===== src/rtl/cm0_debug_memap.sv =====
// Debug memory-access port master: CSW/TAR/DRW register file driving single
// transfers on the debug slave channel, with TAR auto-increment and sticky error.
module cm0_debug_memap (
  input  logic        DCLK,
  input  logic        DBGRESETn,
  input  logic        APREQ,
  input  logic        APWRITE,
  input  logic [1:0]  APADDR,
  input  logic [31:0] APWDATA,
  output logic [31:0] APRDATA,
  output logic        APACK,
  output logic        APERR,
  output logic [1:0]  SLVTRANS,
  output logic [1:0]  SLVSIZE,
  output logic        SLVWRITE,
  output logic [31:0] SLVADDR,
  output logic [31:0] SLVWDATA,
  input  logic [31:0] SLVRDATA,
  input  logic        SLVREADY,
  input  logic        SLVRESP
);

  typedef enum logic [1:0] {IDLE, ADDR, DATA, DONE} state_t;

  state_t      state;
  logic [1:0]  size;
  logic        inc_en;
  logic        sticky_err;
  logic [31:0] tar;
  logic [31:0] csw_value;
  logic [31:0] tar_step;

  always_comb begin
    csw_value = {24'h0, sticky_err, (state == ADDR) || (state == DATA),
                 1'b0, inc_en, 2'b00, size};
    case (size)
      2'b00:   tar_step = 32'd1;
      2'b01:   tar_step = 32'd2;
      default: tar_step = 32'd4;
    endcase
  end

  // Address-phase qualifier is decoded from state so reset kills it immediately.
  assign SLVTRANS = (state == ADDR) ? 2'b10 : 2'b00;
  assign SLVADDR  = tar;
  assign SLVSIZE  = size;

  always_ff @(posedge DCLK or negedge DBGRESETn) begin
    if (!DBGRESETn) begin
      state      <= IDLE;
      size       <= 2'b10;
      inc_en     <= 1'b0;
      sticky_err <= 1'b0;
      tar        <= 32'h0;
      SLVWRITE   <= 1'b0;
      SLVWDATA   <= 32'h0;
      APACK      <= 1'b0;
      APERR      <= 1'b0;
      APRDATA    <= 32'h0;
    end else begin
      case (state)
        IDLE: begin
          if (APREQ) begin
            case (APADDR)
              2'd0: begin
                if (APWRITE) begin
                  size   <= (APWDATA[1:0] == 2'b11) ? 2'b10 : APWDATA[1:0];
                  inc_en <= ~APWDATA[5] & APWDATA[4];
                  if (APWDATA[7]) sticky_err <= 1'b0;
                end else begin
                  APRDATA <= csw_value;
                end
              end
              2'd1: begin
                if (APWRITE) tar <= APWDATA;
                else         APRDATA <= tar;
              end
              2'd3: begin
                SLVWRITE <= APWRITE;
                SLVWDATA <= APWDATA;
              end
              default: ;
            endcase
            // A DRW access only reaches the slave when no error is pending.
            if (APADDR == 2'd3 && !sticky_err) begin
              state <= ADDR;
            end else begin
              state <= DONE;
              APACK <= 1'b1;
              APERR <= (APADDR == 2'd3);
            end
          end
        end
        ADDR: begin
          if (SLVREADY) state <= DATA;
        end
        DATA: begin
          if (SLVREADY) begin
            state   <= DONE;
            APACK   <= 1'b1;
            APERR   <= SLVRESP;
            APRDATA <= SLVWRITE ? 32'h0 : SLVRDATA;
            if (SLVRESP)     sticky_err <= 1'b1;
            else if (inc_en) tar <= tar + tar_step;
          end
        end
        default: begin
          state   <= IDLE;
          APACK   <= 1'b0;
          APERR   <= 1'b0;
          APRDATA <= 32'h0;
        end
      endcase
    end
  end

endmodule

===== config.mk =====
export PLATFORM = asap7
export DESIGN_NAME = cm0_debug_memap
export DESIGN_NICKNAME = d
export VERILOG_FILES = /design/src/rtl/cm0_debug_memap.sv
export SDC_FILE = /design/constraint.sdc
export NUM_CORES = 1
export LEC_CHECK = 0
export ABC_AREA = 1
export ABC_CLOCK_PERIOD_IN_PS = 510
export BUFFER_PORTS_ARGS = -buffer_cell BUFx2_ASAP7_75t_R
export CORE_MARGIN = 1
export CORE_UTILIZATION = 51
export CORNER = BC
export CTS_CLUSTER_DIAMETER = 50
export DETAILED_ROUTE_END_ITERATION = 10
export GPL_TIMING_DRIVEN = 0
export PLACE_DENSITY = 0.86
export SLEW_MARGIN = 20
export SYNTH_ARGS = -nofsm -noshare
export SYNTH_HDL_FRONTEND = slang
export SYNTH_SLANG_ARGS = --single-unit

===== constraint.sdc =====
# times in ps, capacitances in fF
create_clock -name DCLK -period 510 [get_ports DCLK]
set_input_delay 127.5 -clock DCLK [delete_from_list [all_inputs] [get_ports DCLK]]
set_output_delay 127.5 -clock DCLK [all_outputs]
set_load 5 [all_outputs]

===== asap7_excerpts/config.mk =====
# Excerpt of asap7/config.mk
# A value set with ?= is a default, which the design's own settings replace.
export DONT_USE_CELLS          = *x1p*_ASAP7* *xp*_ASAP7*
export DONT_USE_CELLS          += SDF* ICG*
export IO_PLACER_H             ?= M4
export IO_PLACER_V             ?= M5
export MIN_ROUTING_LAYER       ?= M2
export MIN_CLK_ROUTING_LAYER   ?= M4
export MAX_ROUTING_LAYER       ?= M7

===== asap7_excerpts/tech.lef =====
# Excerpt of asap7/lef/asap7_tech_1x_201209.lef
LAYER M2
  TYPE ROUTING ;
  DIRECTION HORIZONTAL ;
  WIDTH 0.018 ;
  PITCH 0.045 0.036 ;
END M2
LAYER M3
  TYPE ROUTING ;
  DIRECTION VERTICAL ;
  PITCH 0.036 ;
  WIDTH 0.018 ;
END M3
LAYER M4
  TYPE ROUTING ;
  DIRECTION HORIZONTAL ;
  PITCH 0.048 ;
  WIDTH 0.024 ;
END M4
LAYER M5
  TYPE ROUTING ;
  DIRECTION VERTICAL ;
  PITCH 0.048 ;
  WIDTH 0.024 ;
END M5
LAYER M6
  TYPE ROUTING ;
  DIRECTION HORIZONTAL ;
  PITCH 0.064 ;
  WIDTH 0.032 ;
END M6
LAYER M7
  TYPE ROUTING ;
  DIRECTION VERTICAL ;
  PITCH 0.064 ;
  WIDTH 0.032 ;
  TYPE ROUTING ;
  DIRECTION VERTICAL ;
END M7
# Excerpt of asap7/lef/asap7sc7p5t_28_R_1x_220121a.lef
SITE asap7sc7p5t
  CLASS CORE ;
  SIZE 0.054 BY 0.270 ;
END asap7sc7p5t

===== asap7_excerpts/setRC.tcl =====
# Excerpt of asap7/setRC.tcl
# Resistance in kohm and capacitance in fF, per um of wire. Final timing uses extracted values instead.
set_layer_rc -layer M2 -resistance 4.62311E-02 -capacitance 1.84542E-01
set_layer_rc -layer M3 -resistance 3.63251E-02 -capacitance 1.53955E-01
set_layer_rc -layer M4 -resistance 2.03083E-02 -capacitance 1.89434E-01
set_layer_rc -layer M5 -resistance 1.93005E-02 -capacitance 1.71593E-01
set_layer_rc -layer M6 -resistance 1.18619E-02 -capacitance 1.76146E-01
set_layer_rc -layer M7 -resistance 1.25311E-02 -capacitance 1.47030E-01
set_wire_rc -signal -resistance 3.23151E-02 -capacitance 1.73323E-01
set_wire_rc -clock -resistance 5.13971E-02 -capacitance 1.44549E-01

===== asap7_excerpts/cells.lib =====
/* Excerpt of the cell library that the flow read, with its values unchanged. Cells: for some kinds
   of gate, the type with the most instances after synthesis. It also covers part of the worst setup
   path after synthesis. Some of that path's arcs have their delay table, in full. Where several
   tables fit an arc's edges, the slowest sets its delay; tables that set no delay on this path are
   left out. Further tables are examples, with their first few index points only. Units and nominal
   conditions, the same in each file, are given once. Everything else is left out. */
/* asap7/lib/NLDM/asap7sc7p5t_AO_RVT_FF_nldm_211120.lib.gz */
library (asap7sc7p5t_AO_RVT_FF_nldm_211120) {
  delay_model : table_lookup;
  capacitive_load_unit (1,ff);
  leakage_power_unit : "1pW";
  time_unit : "1ps";
  voltage_unit : "1V";
  input_threshold_pct_fall : 50;
  input_threshold_pct_rise : 50;
  nom_temperature : 0;
  nom_voltage : 0.77;
  output_threshold_pct_fall : 50;
  output_threshold_pct_rise : 50;
  slew_lower_threshold_pct_fall : 10;
  slew_lower_threshold_pct_rise : 10;
  slew_upper_threshold_pct_fall : 90;
  slew_upper_threshold_pct_rise : 90;
  operating_conditions (PVT_0P77V_0C) {
    process : 1;
    temperature : 0;
    voltage : 0.77;
  }
  cell (AO21x1_ASAP7_75t_R) {
    area : 0.08748;
    leakage_power () {
      value : 82.0151;
    }
    pin (Y) {
      direction : output;
      function : "(A1 * A2) + (B)";
    }
    pin (A1) {
      direction : input;
      capacitance : 0.620008;
      rise_capacitance : 0.620008;
      fall_capacitance : 0.611597;
    }
    pin (A2) {
      direction : input;
      capacitance : 0.634173;
      rise_capacitance : 0.634173;
      fall_capacitance : 0.634001;
    }
    pin (B) {
      direction : input;
      capacitance : 0.634463;
      rise_capacitance : 0.626818;
      fall_capacitance : 0.634463;
    }
  }
}
/* asap7/lib/NLDM/asap7sc7p5t_INVBUF_RVT_FF_nldm_220122.lib.gz */
library (asap7sc7p5t_INVBUF_RVT_FF_nldm_211120) {
  cell (INVx1_ASAP7_75t_R) {
    area : 0.04374;
    leakage_power () {
      value : 32.6162;
    }
    pin (Y) {
      direction : output;
      function : "!A";
    }
    pin (A) {
      direction : input;
      capacitance : 0.683716;
      rise_capacitance : 0.683678;
      fall_capacitance : 0.683716;
    }
  }
}
/* asap7/lib/NLDM/asap7sc7p5t_OA_RVT_FF_nldm_211120.lib.gz */
library (asap7sc7p5t_OA_RVT_FF_nldm_211120) {
  lu_table_template (delay_template_7x7_x1) {
    variable_1 : input_net_transition;
    variable_2 : total_output_net_capacitance;
  }
  cell (OAI21x1_ASAP7_75t_R) {
    area : 0.11664;
    pin (Y) {
      direction : output;
      function : "(!A1 * !A2) + (!B)";
      timing () {
        related_pin : "B";
        timing_sense : negative_unate;
        timing_type : combinational;
        when : "(!A1 * A2)";
        cell_rise (delay_template_7x7_x1) {
          index_1 ("5, 10, 20, 40, 80, 160, 320");
          index_2 ("0.72, 1.44, 2.88, 5.76, 11.52, 23.04, 46.08");
          values ( \
            "4.5153, 5.54415, 7.57303, 11.4357, 19.1459, 34.3898, 64.7947", \
            "5.77036, 7.0775, 9.24196, 13.1404, 20.8487, 36.113, 66.6582", \
            "7.50921, 9.28714, 12.1151, 16.6274, 24.3531, 39.5391, 69.91", \
            "9.86958, 12.2873, 16.1448, 22.1334, 31.2917, 46.626, 77.0045", \
            "13.2078, 16.3835, 21.5228, 29.6533, 41.9807, 60.5372, 91.1939", \
            "17.9193, 22.0923, 29.0096, 39.9201, 56.6237, 81.5074, 118.539", \
            "24.5461, 30.0234, 39.1347, 53.7712, 76.0547, 110.118, 159.793" \
          );
        }
      }
    }
    pin (A1) {
      direction : input;
      capacitance : 1.23921;
      rise_capacitance : 1.23921;
      fall_capacitance : 1.22492;
    }
    pin (A2) {
      direction : input;
      capacitance : 1.07892;
      rise_capacitance : 1.07761;
      fall_capacitance : 1.07892;
    }
    pin (B) {
      direction : input;
      capacitance : 1.37889;
      rise_capacitance : 1.37827;
      fall_capacitance : 1.37889;
    }
  }
}
/* asap7/lib/NLDM/asap7sc7p5t_SIMPLE_RVT_FF_nldm_211120.lib.gz */
library (asap7sc7p5t_SIMPLE_RVT_FF_nldm_250407) {
  lu_table_template (delay_template_7x7) {
    variable_1 : input_net_transition;
    variable_2 : total_output_net_capacitance;
  }
  cell (NAND2x1_ASAP7_75t_R) {
    area : 0.08748;
    cell_leakage_power : 73.0228;
    leakage_power () {
      value : 73.0228;
    }
    pin (Y) {
      direction : output;
      function : "(!A) + (!B)";
    }
    pin (A) {
      direction : input;
      capacitance : 1.07898;
      rise_capacitance : 1.07898;
      fall_capacitance : 1.04531;
    }
    pin (B) {
      direction : input;
      capacitance : 1.08055;
      rise_capacitance : 1.07894;
      fall_capacitance : 1.08055;
    }
  }
  cell (NOR2x1_ASAP7_75t_R) {
    area : 0.08748;
    cell_leakage_power : 45.8729;
    leakage_power () {
      value : 45.8729;
    }
    pin (Y) {
      direction : output;
      function : "(!A * !B)";
      timing () {
        related_pin : "B";
        timing_sense : negative_unate;
        timing_type : combinational;
        cell_fall (delay_template_7x7) {
          index_1 ("5, 10, 20, 40, 80, 160, 320");
          index_2 ("0.72, 1.44, 2.88, 5.76, 11.52, 23.04, 46.08");
          values ( \
            "5.76459, 7.58798, 11.061, 17.8188, 31.1867, 57.8425, 111.108", \
            "7.09374, 9.07232, 12.5792, 19.3799, 32.7821, 59.4597, 112.744", \
            "8.81029, 11.4265, 15.6103, 22.5113, 35.9617, 62.696, 115.993", \
            "11.1162, 14.5169, 20.0074, 28.5541, 42.3803, 69.1332, 122.453", \
            "14.1667, 18.6409, 25.8586, 37.1815, 54.4579, 82.1005, 135.469", \
            "18.2503, 24.149, 33.5791, 48.4299, 71.3225, 106.142, 161.47", \
            "23.5388, 31.4111, 43.8414, 63.4648, 93.5587, 139.744, 209.659" \
          );
        }
      }
    }
    pin (A) {
      direction : input;
      capacitance : 1.08944;
      rise_capacitance : 1.05275;
      fall_capacitance : 1.08944;
    }
    pin (B) {
      direction : input;
      capacitance : 1.10419;
      rise_capacitance : 1.10419;
      fall_capacitance : 1.10223;
    }
  }
}
/* asap7/lib/NLDM/asap7sc7p5t_SEQ_RVT_FF_nldm_220123.lib */
library (asap7sc7p5t_SEQ_RVT_FF_nldm_220123) {
  power_lut_template (passive_power_template_7x1) {
    variable_1 : input_transition_time;
  }
  cell (DFFASRHQNx1_ASAP7_75t_R) {
    area : 0.37908;
    leakage_power () {
      value : 190.671;
    }
    pin (QN) {
      direction : output;
      function : "IQN";
    }
    pin (CLK) {
      direction : input;
      capacitance : 0.503152;
      rise_capacitance : 0.503152;
      fall_capacitance : 0.502958;
      internal_power () {
        when : "(!D * !RESETN * !SETN * !QN)";
        rise_power (passive_power_template_7x1) {
          index_1 ("5, 10, 20");
          values ( \
            "0.3345, 0.32966, 0.324972" \
          );
        }
      }
    }
    pin (D) {
      direction : input;
      capacitance : 0.623429;
      rise_capacitance : 0.623429;
      fall_capacitance : 0.620511;
    }
    pin (RESETN) {
      direction : input;
      capacitance : 0.802909;
      rise_capacitance : 0.802909;
      fall_capacitance : 0.800303;
    }
    pin (SETN) {
      direction : input;
      capacitance : 1.16446;
      rise_capacitance : 1.16211;
      fall_capacitance : 1.16446;
    }
    ff (IQN,IQNN) {
      clear : "!SETN";
      clocked_on : "CLK";
      next_state : "!D";
      preset : "!RESETN";
    }
  }
}

# [Word level (Yosys, flattened, before mapping)]
# Index checks and enable logic that the tools add are counted.
# Widths: inputs -> output; s select.
[word_totals] ff_bits=105 input_bits=72 output_inout_bits=103 word_cells=85
[op_classes] n_addsub=1 n_eq_ne=20 muxes=37 bitwise=3 reduce_logical=14
[op_table] operator="$mux 32" count=11
[op_table] operator="$pmux 32 s2" count=2
[op_table] operator="$pmux 32 s3" count=1
[op_table] operator="$add 32x32->32" count=1
[op_table] operator="$ne 2x2->1 const B" count=9
[op_table] operator="$reduce_and 7->1" count=2
[op_table] operator="$mux 1" count=12
[op_table] operator="$mux 2" count=6
[op_table] operator="$reduce_and 4->1" count=2
[op_table] operator="$eq 2x1->1 const B" count=3
[op_table] operator="$eq 2x2->1 const B" count=3
[op_table] operator="$logic_not 2->1" count=3
[op_table] operator="$ne 3x3->1 const B" count=2
[op_table] operator="$pmux 1 s3" count=2
[op_table] operator="$pmux 2 s3" count=1
[op_table] operator="$pmux 3 s2" count=1
[op_table] operator="$reduce_and 3->1" count=2
[op_table] operator="$reduce_and 6->1" count=1
[op_table] operator="$ne 2x1->1 const B" count=2
[op_table] operator="$ne 3x1->1 const B" count=1
[op_table] operator="$not 1->1" count=2
[op_table] operator="$pmux 1 s2" count=1
[op_table] operator="$reduce_bool 2->1" count=1
[op_table] operator="$and 1x1->1" count=1
[op_table] operator="3 further kinds" count=3

# [Longest topological paths before layout]
[logic_depth] word_depth=7 depth_mapped=11 mapped_depth_nobuf=9

# [Worst setup path after synthesis]
# Ideal clock, no wire load.
[synth_path] kind="input-to-reg" from="input APADDR[0]" to="register tar[26] (netlist: SLVADDR[26])" setup_ps=15.1 arrival_time_ps=270.4 t_required_ps=494.9 path_slack_ps=224.6 cell_stages=8 n_path_buf=2 cell_sequence="INVx1 -> NOR2x1 -> AO22x1 -> NAND2x2 -> BUFx3 -> BUFx3 -> NAND2x1 -> OAI21x1"
[synth_between] elab_chain_len=3
[synth_rtl] element="start: declaration" line_no="8" source="input logic [1:0] APADDR,"
[synth_rtl] element="$eq 2x1->1" line_no="64" source="case (APADDR)"
[synth_rtl] element="$ne 2x1->1 (no source line)"
[synth_rtl] element="$reduce_and 7->1 (no source line)"
[synth_rtl] element="end signal: assignment" line_no="104" source="else if (inc_en) tar <= tar + tar_step;"
[synth_rtl] element="end: declaration" line_no="29" source="logic [31:0] tar;"
# Every way passes these cells.
# A chain may end at the register's enable or synchronous reset.

# [Worst setup path after layout]
[layout_path] from="register state[1]" to="output SLVTRANS[1]"
[layout_between] elab_chain_len=2
[layout_rtl] element="start: declaration" line_no="25" source="state_t state;"
[layout_rtl] element="start signal: assignment" line_no="50" source="state <= IDLE;"
[layout_rtl] element="start signal: assignment" line_no="86" source="state <= ADDR;"
[layout_rtl] element="start signal: assignment" line_no="88" source="state <= DONE;"
[layout_rtl] element="$eq 2x1->1" line_no="44" source="assign SLVTRANS = (state == ADDR) ? 2'b10 : 2'b00;"
[layout_rtl] element="$mux 2" line_no="44"
[layout_rtl] element="end: declaration" line_no="13" source="output logic [1:0] SLVTRANS,"
# Every way passes these cells.

# [The excerpt's cells in the synthesized netlist]
[synth_cells_by_type] lib_cell="INVx1" count=144 total_area_um2=6.299
[synth_cells_by_type] lib_cell="NAND2x1" count=127 total_area_um2=11.110
[synth_cells_by_type] lib_cell="DFFASRHQNx1" count=105 total_area_um2=39.803
[synth_cells_by_type] lib_cell="NOR2x1" count=83 total_area_um2=7.261
[synth_cells_by_type] lib_cell="AO21x1" count=74 total_area_um2=6.474
[synth_cells_by_type] lib_cell="OAI21x1" count=66 total_area_um2=7.698
[synth_cells_by_type] lib_cell="other types (27)" count=193 total_area_um2=21.068
[synth_cells_by_type] lib_cell="all cells" count=792 total_area_um2=99.713

# [Worst setup path after synthesis, arc by arc]
# Ideal clock, no wire load.
[synth_path_start] kind="input-to-reg" input_arrival_ps=127.5
[synth_arcs] lib_cell="INVx1" pins="A to Y" edges="fall to rise" input_slew_ps=0.0 fanout=1 output_load_fF=1.10 arc_delay_ps=4.6 t_out_ps=132.1
[synth_arcs] lib_cell="NOR2x1" pins="B to Y" edges="rise to fall" input_slew_ps=7.4 fanout=10 output_load_fF=8.46 arc_delay_ps=24.8 t_out_ps=156.9
[synth_arcs] lib_cell="AO22x1" pins="B2 to Y" edges="fall to fall" input_slew_ps=45.7 fanout=3 output_load_fF=3.24 arc_delay_ps=34.7 t_out_ps=191.7
[synth_arcs] lib_cell="NAND2x2" pins="A to Y" edges="fall to rise" input_slew_ps=20.6 fanout=4 output_load_fF=3.17 arc_delay_ps=15.2 t_out_ps=206.9
[synth_arcs] lib_cell="BUFx3" pins="A to Y" edges="rise to rise" input_slew_ps=17.4 fanout=10 output_load_fF=8.07 arc_delay_ps=21.8 t_out_ps=228.7
[synth_arcs] lib_cell="BUFx3" pins="A to Y" edges="rise to rise" input_slew_ps=19.3 fanout=10 output_load_fF=10.79 arc_delay_ps=24.8 t_out_ps=253.5
[synth_arcs] lib_cell="NAND2x1" pins="B to Y" edges="rise to fall" input_slew_ps=24.7 fanout=1 output_load_fF=1.38 arc_delay_ps=10.3 t_out_ps=263.8
[synth_arcs] lib_cell="OAI21x1" pins="B to Y" edges="fall to rise" input_slew_ps=15.8 fanout=1 output_load_fF=0.62 arc_delay_ps=6.6 t_out_ps=270.4
[synth_path_end] arrival_time_ps=270.4 t_required_ps=494.9 path_slack_ps=224.6

==> results.md <==
- Syn-to-layout area delta: 22.7%
- Least-Margin Pin Slew: a little over 80 ps
- Max VDD drop: 4.50 mV
- Fin nets: 1153
- Hold Path Sink: APERR
- Hold Crit Start: APERR
- Cells along the critical path: BUFx3 > INVx1 > NOR2x1 > BUFx2
- Rows: 51
- Asr flop ratio synth: 100%
- Crit path kind: flop to primary output
- Final Setup Violations: 0
- First-pass GRT wire length: 3650 um
- Clock buffer depth: 2
- Routed WL: 2350 um
- Drt pass-1 iters: 4
- Register area share after synthesis: 39.9%
- Critical path launch point type: flop
- Core ar.: around 190 um^2
- Max capacitance violation total: 0
- Die area: 255 um^2
- Vias: 7667
- Root Driver: BUFx4
- TritonCTS buffer count: 9
- Static Leak: 59.8 nW
- Gr ovfl total: 0
- Worst skew pair latency: approximately 51 ps
- CTS H-tree lvls: 3
- Crit path max fanout: 7
- Clock transition at path regs: 26 ps
- RSZ-0062 raised after global routing: no
- Period utilisation layout: 57.3%
- PD cells: around 17000 nW/um^2
- #FFs+latches synth: 105
- Diode count: 0
- FF-to-FF Start: SLVADDR[2]
- Post-CTS Setup Bufs: 0
- Final ANT Viol Nets: 0
- Wl on M2: approximately 830 um
- Worst setup EP type: primary output
- Clock skew: 4.24 ps
- Synth cell types: 33
- Ys flop type: DFFASRHQNx1
- CTS resizes: 0
- DRC: 0
- Post-DP HPWL: 1930 um
- Synthesized area per cell: 0.126 um^2
- Fin. max-slew vios: 0
- Routed length on M4: 271 um
- Crit-path slowest cell: DFFASRHQNx1
- Die X: around 16 um
- Hold_buf cts: 0
- DRT iter0 DRCs: 184
- Worst EP arrival: 165 ps
- Final Hold Viols: 0
- Post-Layout Cell Count: 1188
- Synth Instances: 792
- Slew headroom: between 70 and 80%
- YS warnings: 1
- Synth Cell Area: roughly 100 um^2
- Via-per-instance ratio: 6.45
- CTS tree: done
- WL/cell: 1.97 um
- Overall routing resource usage: 11.0%
- Gp weighted congestion: approximately 0.56
- Detail Route M3 WL: 1140 um
- Buffers on Ports: about 170
- Reg-to-reg slack, setup: 274 ps
- Max Fclk: roughly 3400 MHz
- Worst Path Required: approximately 380 ps
- Worst Hold Path Cells: 1
- Vias in the first global route: between 7000 and 8000
- Share of post-route cells with drive strength above 1: 28.1%
- Worst Reg-to-Reg Cells: 8
- Worst min path class: flop to flop
- Initial Util: 52.0%
- Placed instance count: 1172
- CTS sink cnt: 105
- Die H: 16.0 um
- I/O Pins: 175
- Min cycle time layout: 292 ps
- Largest net degree at the start of global routing: 47
- R2r endpoint: SLVADDR[29]
- TNS Setup: 0 ps
- Status: completed
- Slowest stage delay, CP: 41 ps
-- report_power, final --
part,internal [mW],switching (mW)
Combinational,0.475,0.831
Clock,0.0837,0.105
Sequential,0.473,0.100
-- Yosys cell counts (2+ instances only) --
library cell	n	share of area, %
AOI21x1	25	2.9
INVx2	2	0.12
INVx1	144	6.3
AND2x2	12	1.1
OAI21x1	66	7.7
OAI22x1	8	1.2
NAND3x1	8	1.3
INVx4	2	0.18
DFFASRHQNx1	105	40
BUFx6f	3	0.44
BUFx3	8	0.70
AOI211x1	3	0.53
NOR3x1	2	0.32
NAND2x1	127	11
AO21x1	74	6.5
AND3x1	16	1.4
AOI22x1	6	0.88
BUFx4f	4	0.47
BUFx12f	3	0.79
NOR2x1	83	7.3
BUFx2	25	1.8
AO22x1	3	0.39
OR2x2	7	0.61
OR4x1	2	0.20
NAND2x2	7	1.0
OA21x2	39	4.0
AND4x1	2	0.20
-- per-layer routing --
metal | part of all wire (%) | track usage (%) | up-vias
M1 | - | - | 2940
M2 | 35 | 25.3 | 4074
M3 | 48 | 22.1 | 545
M4 | 12 | 2.90 | 108
M5 | 4.5 | 3.77 | 0
M6 | 0 | 0 | 0
M7 | 0 | 0 | -
-- how the worst max path moves through the flow --
stage	start	to	slack [ps]	depth (start not counted)
4_1_cts	state[1]	SLVTRANS[1]	218	4
5_1_grt	state[1]	SLVTRANS[1]	214	4
3_3_place_gp	APADDR[0]	SLVADDR[29]	191	9
6_report	state[1]	SLVTRANS[1]	218	4
3_5_place_dp	APADDR[0]	SLVADDR[26]	189	9
2_1_floorplan	APADDR[0]	SLVADDR[26]	225	8
-- logic make-up after synthesis --
family	synth area share [%]
xor gates and xnor gates	0.161
buffers and inverters	10.8
and+or+nand+nor	24.7
AOI/OAI and AO/OA	24.3
DFF	39.9
other	0.0877
-- placed cells by master (no fill, tap or decap), types with 4 or more instances in the layout --
| master | count |
|---|---|
| AOI21x1 | 25 |
| OA21x2 | 39 |
| INVx1 | 144 |
| OAI21x1 | 66 |
| NAND2x2 | 7 |
| AND2x2 | 12 |
| AND3x1 | 16 |
| BUFx2 | 197 |
| AO21x1 | 74 |
| DFFASRHQNx1 | 105 |
| BUFx4f | 4 |
| NOR2x1 | 83 |
| INVx4 | 4 |
| NAND3x1 | 8 |
| BUFx4 | 9 |
| TIEHIx1 | 105 |
| NAND2x1 | 127 |
| OR2x2 | 7 |
| OAI22x1 | 8 |
| BUFx3 | 9 |
| AOI22x1 | 6 |
-- critical path: cells and delay by family (launching register included) --
family,cells,cell delay [ps]
DFF,1,41
buffers and inverters,3,59
and+or+nand+nor,1,13
-- per-stage QoR --
step	hold slack [ps]	area [um^2]	worst slack (ps)	utilization (%)	total power, mW
detailed placement	39.8	120	189	62.8	1.89
global placement	39.1	120	191	62.4	1.87
CTS	40.3	122	218	63.8	2.07
global route	40.9	122	214	63.8	2.13
floorplan	38.1	104	225	-	1.61
finish	40.2	122	218	63.8	2.07
-- registers in the layout, indices dropped and copies added (netlist names) --
signal      count
inc_en          1
APRDATA        32
SLVWRITE        1
SLVSIZE         2
APACK           1
APERR           1
state           2
sticky_err      1
SLVWDATA       32
SLVADDR        32
-- area by class of cell --
cell class                 instances  area [um^2]
clock inverter                     3        0.248
sequential                       105         39.8
multi-input combinational        494         49.0
fill                            1070         69.5
tie                              106         4.64
clock buffer                      13         1.63
inverter                         148         6.59
tap                              102         2.97
buffer                            43         4.21
timing repair buffer             174         13.2
No activity file was read; power rests on OpenSTA's default activity.
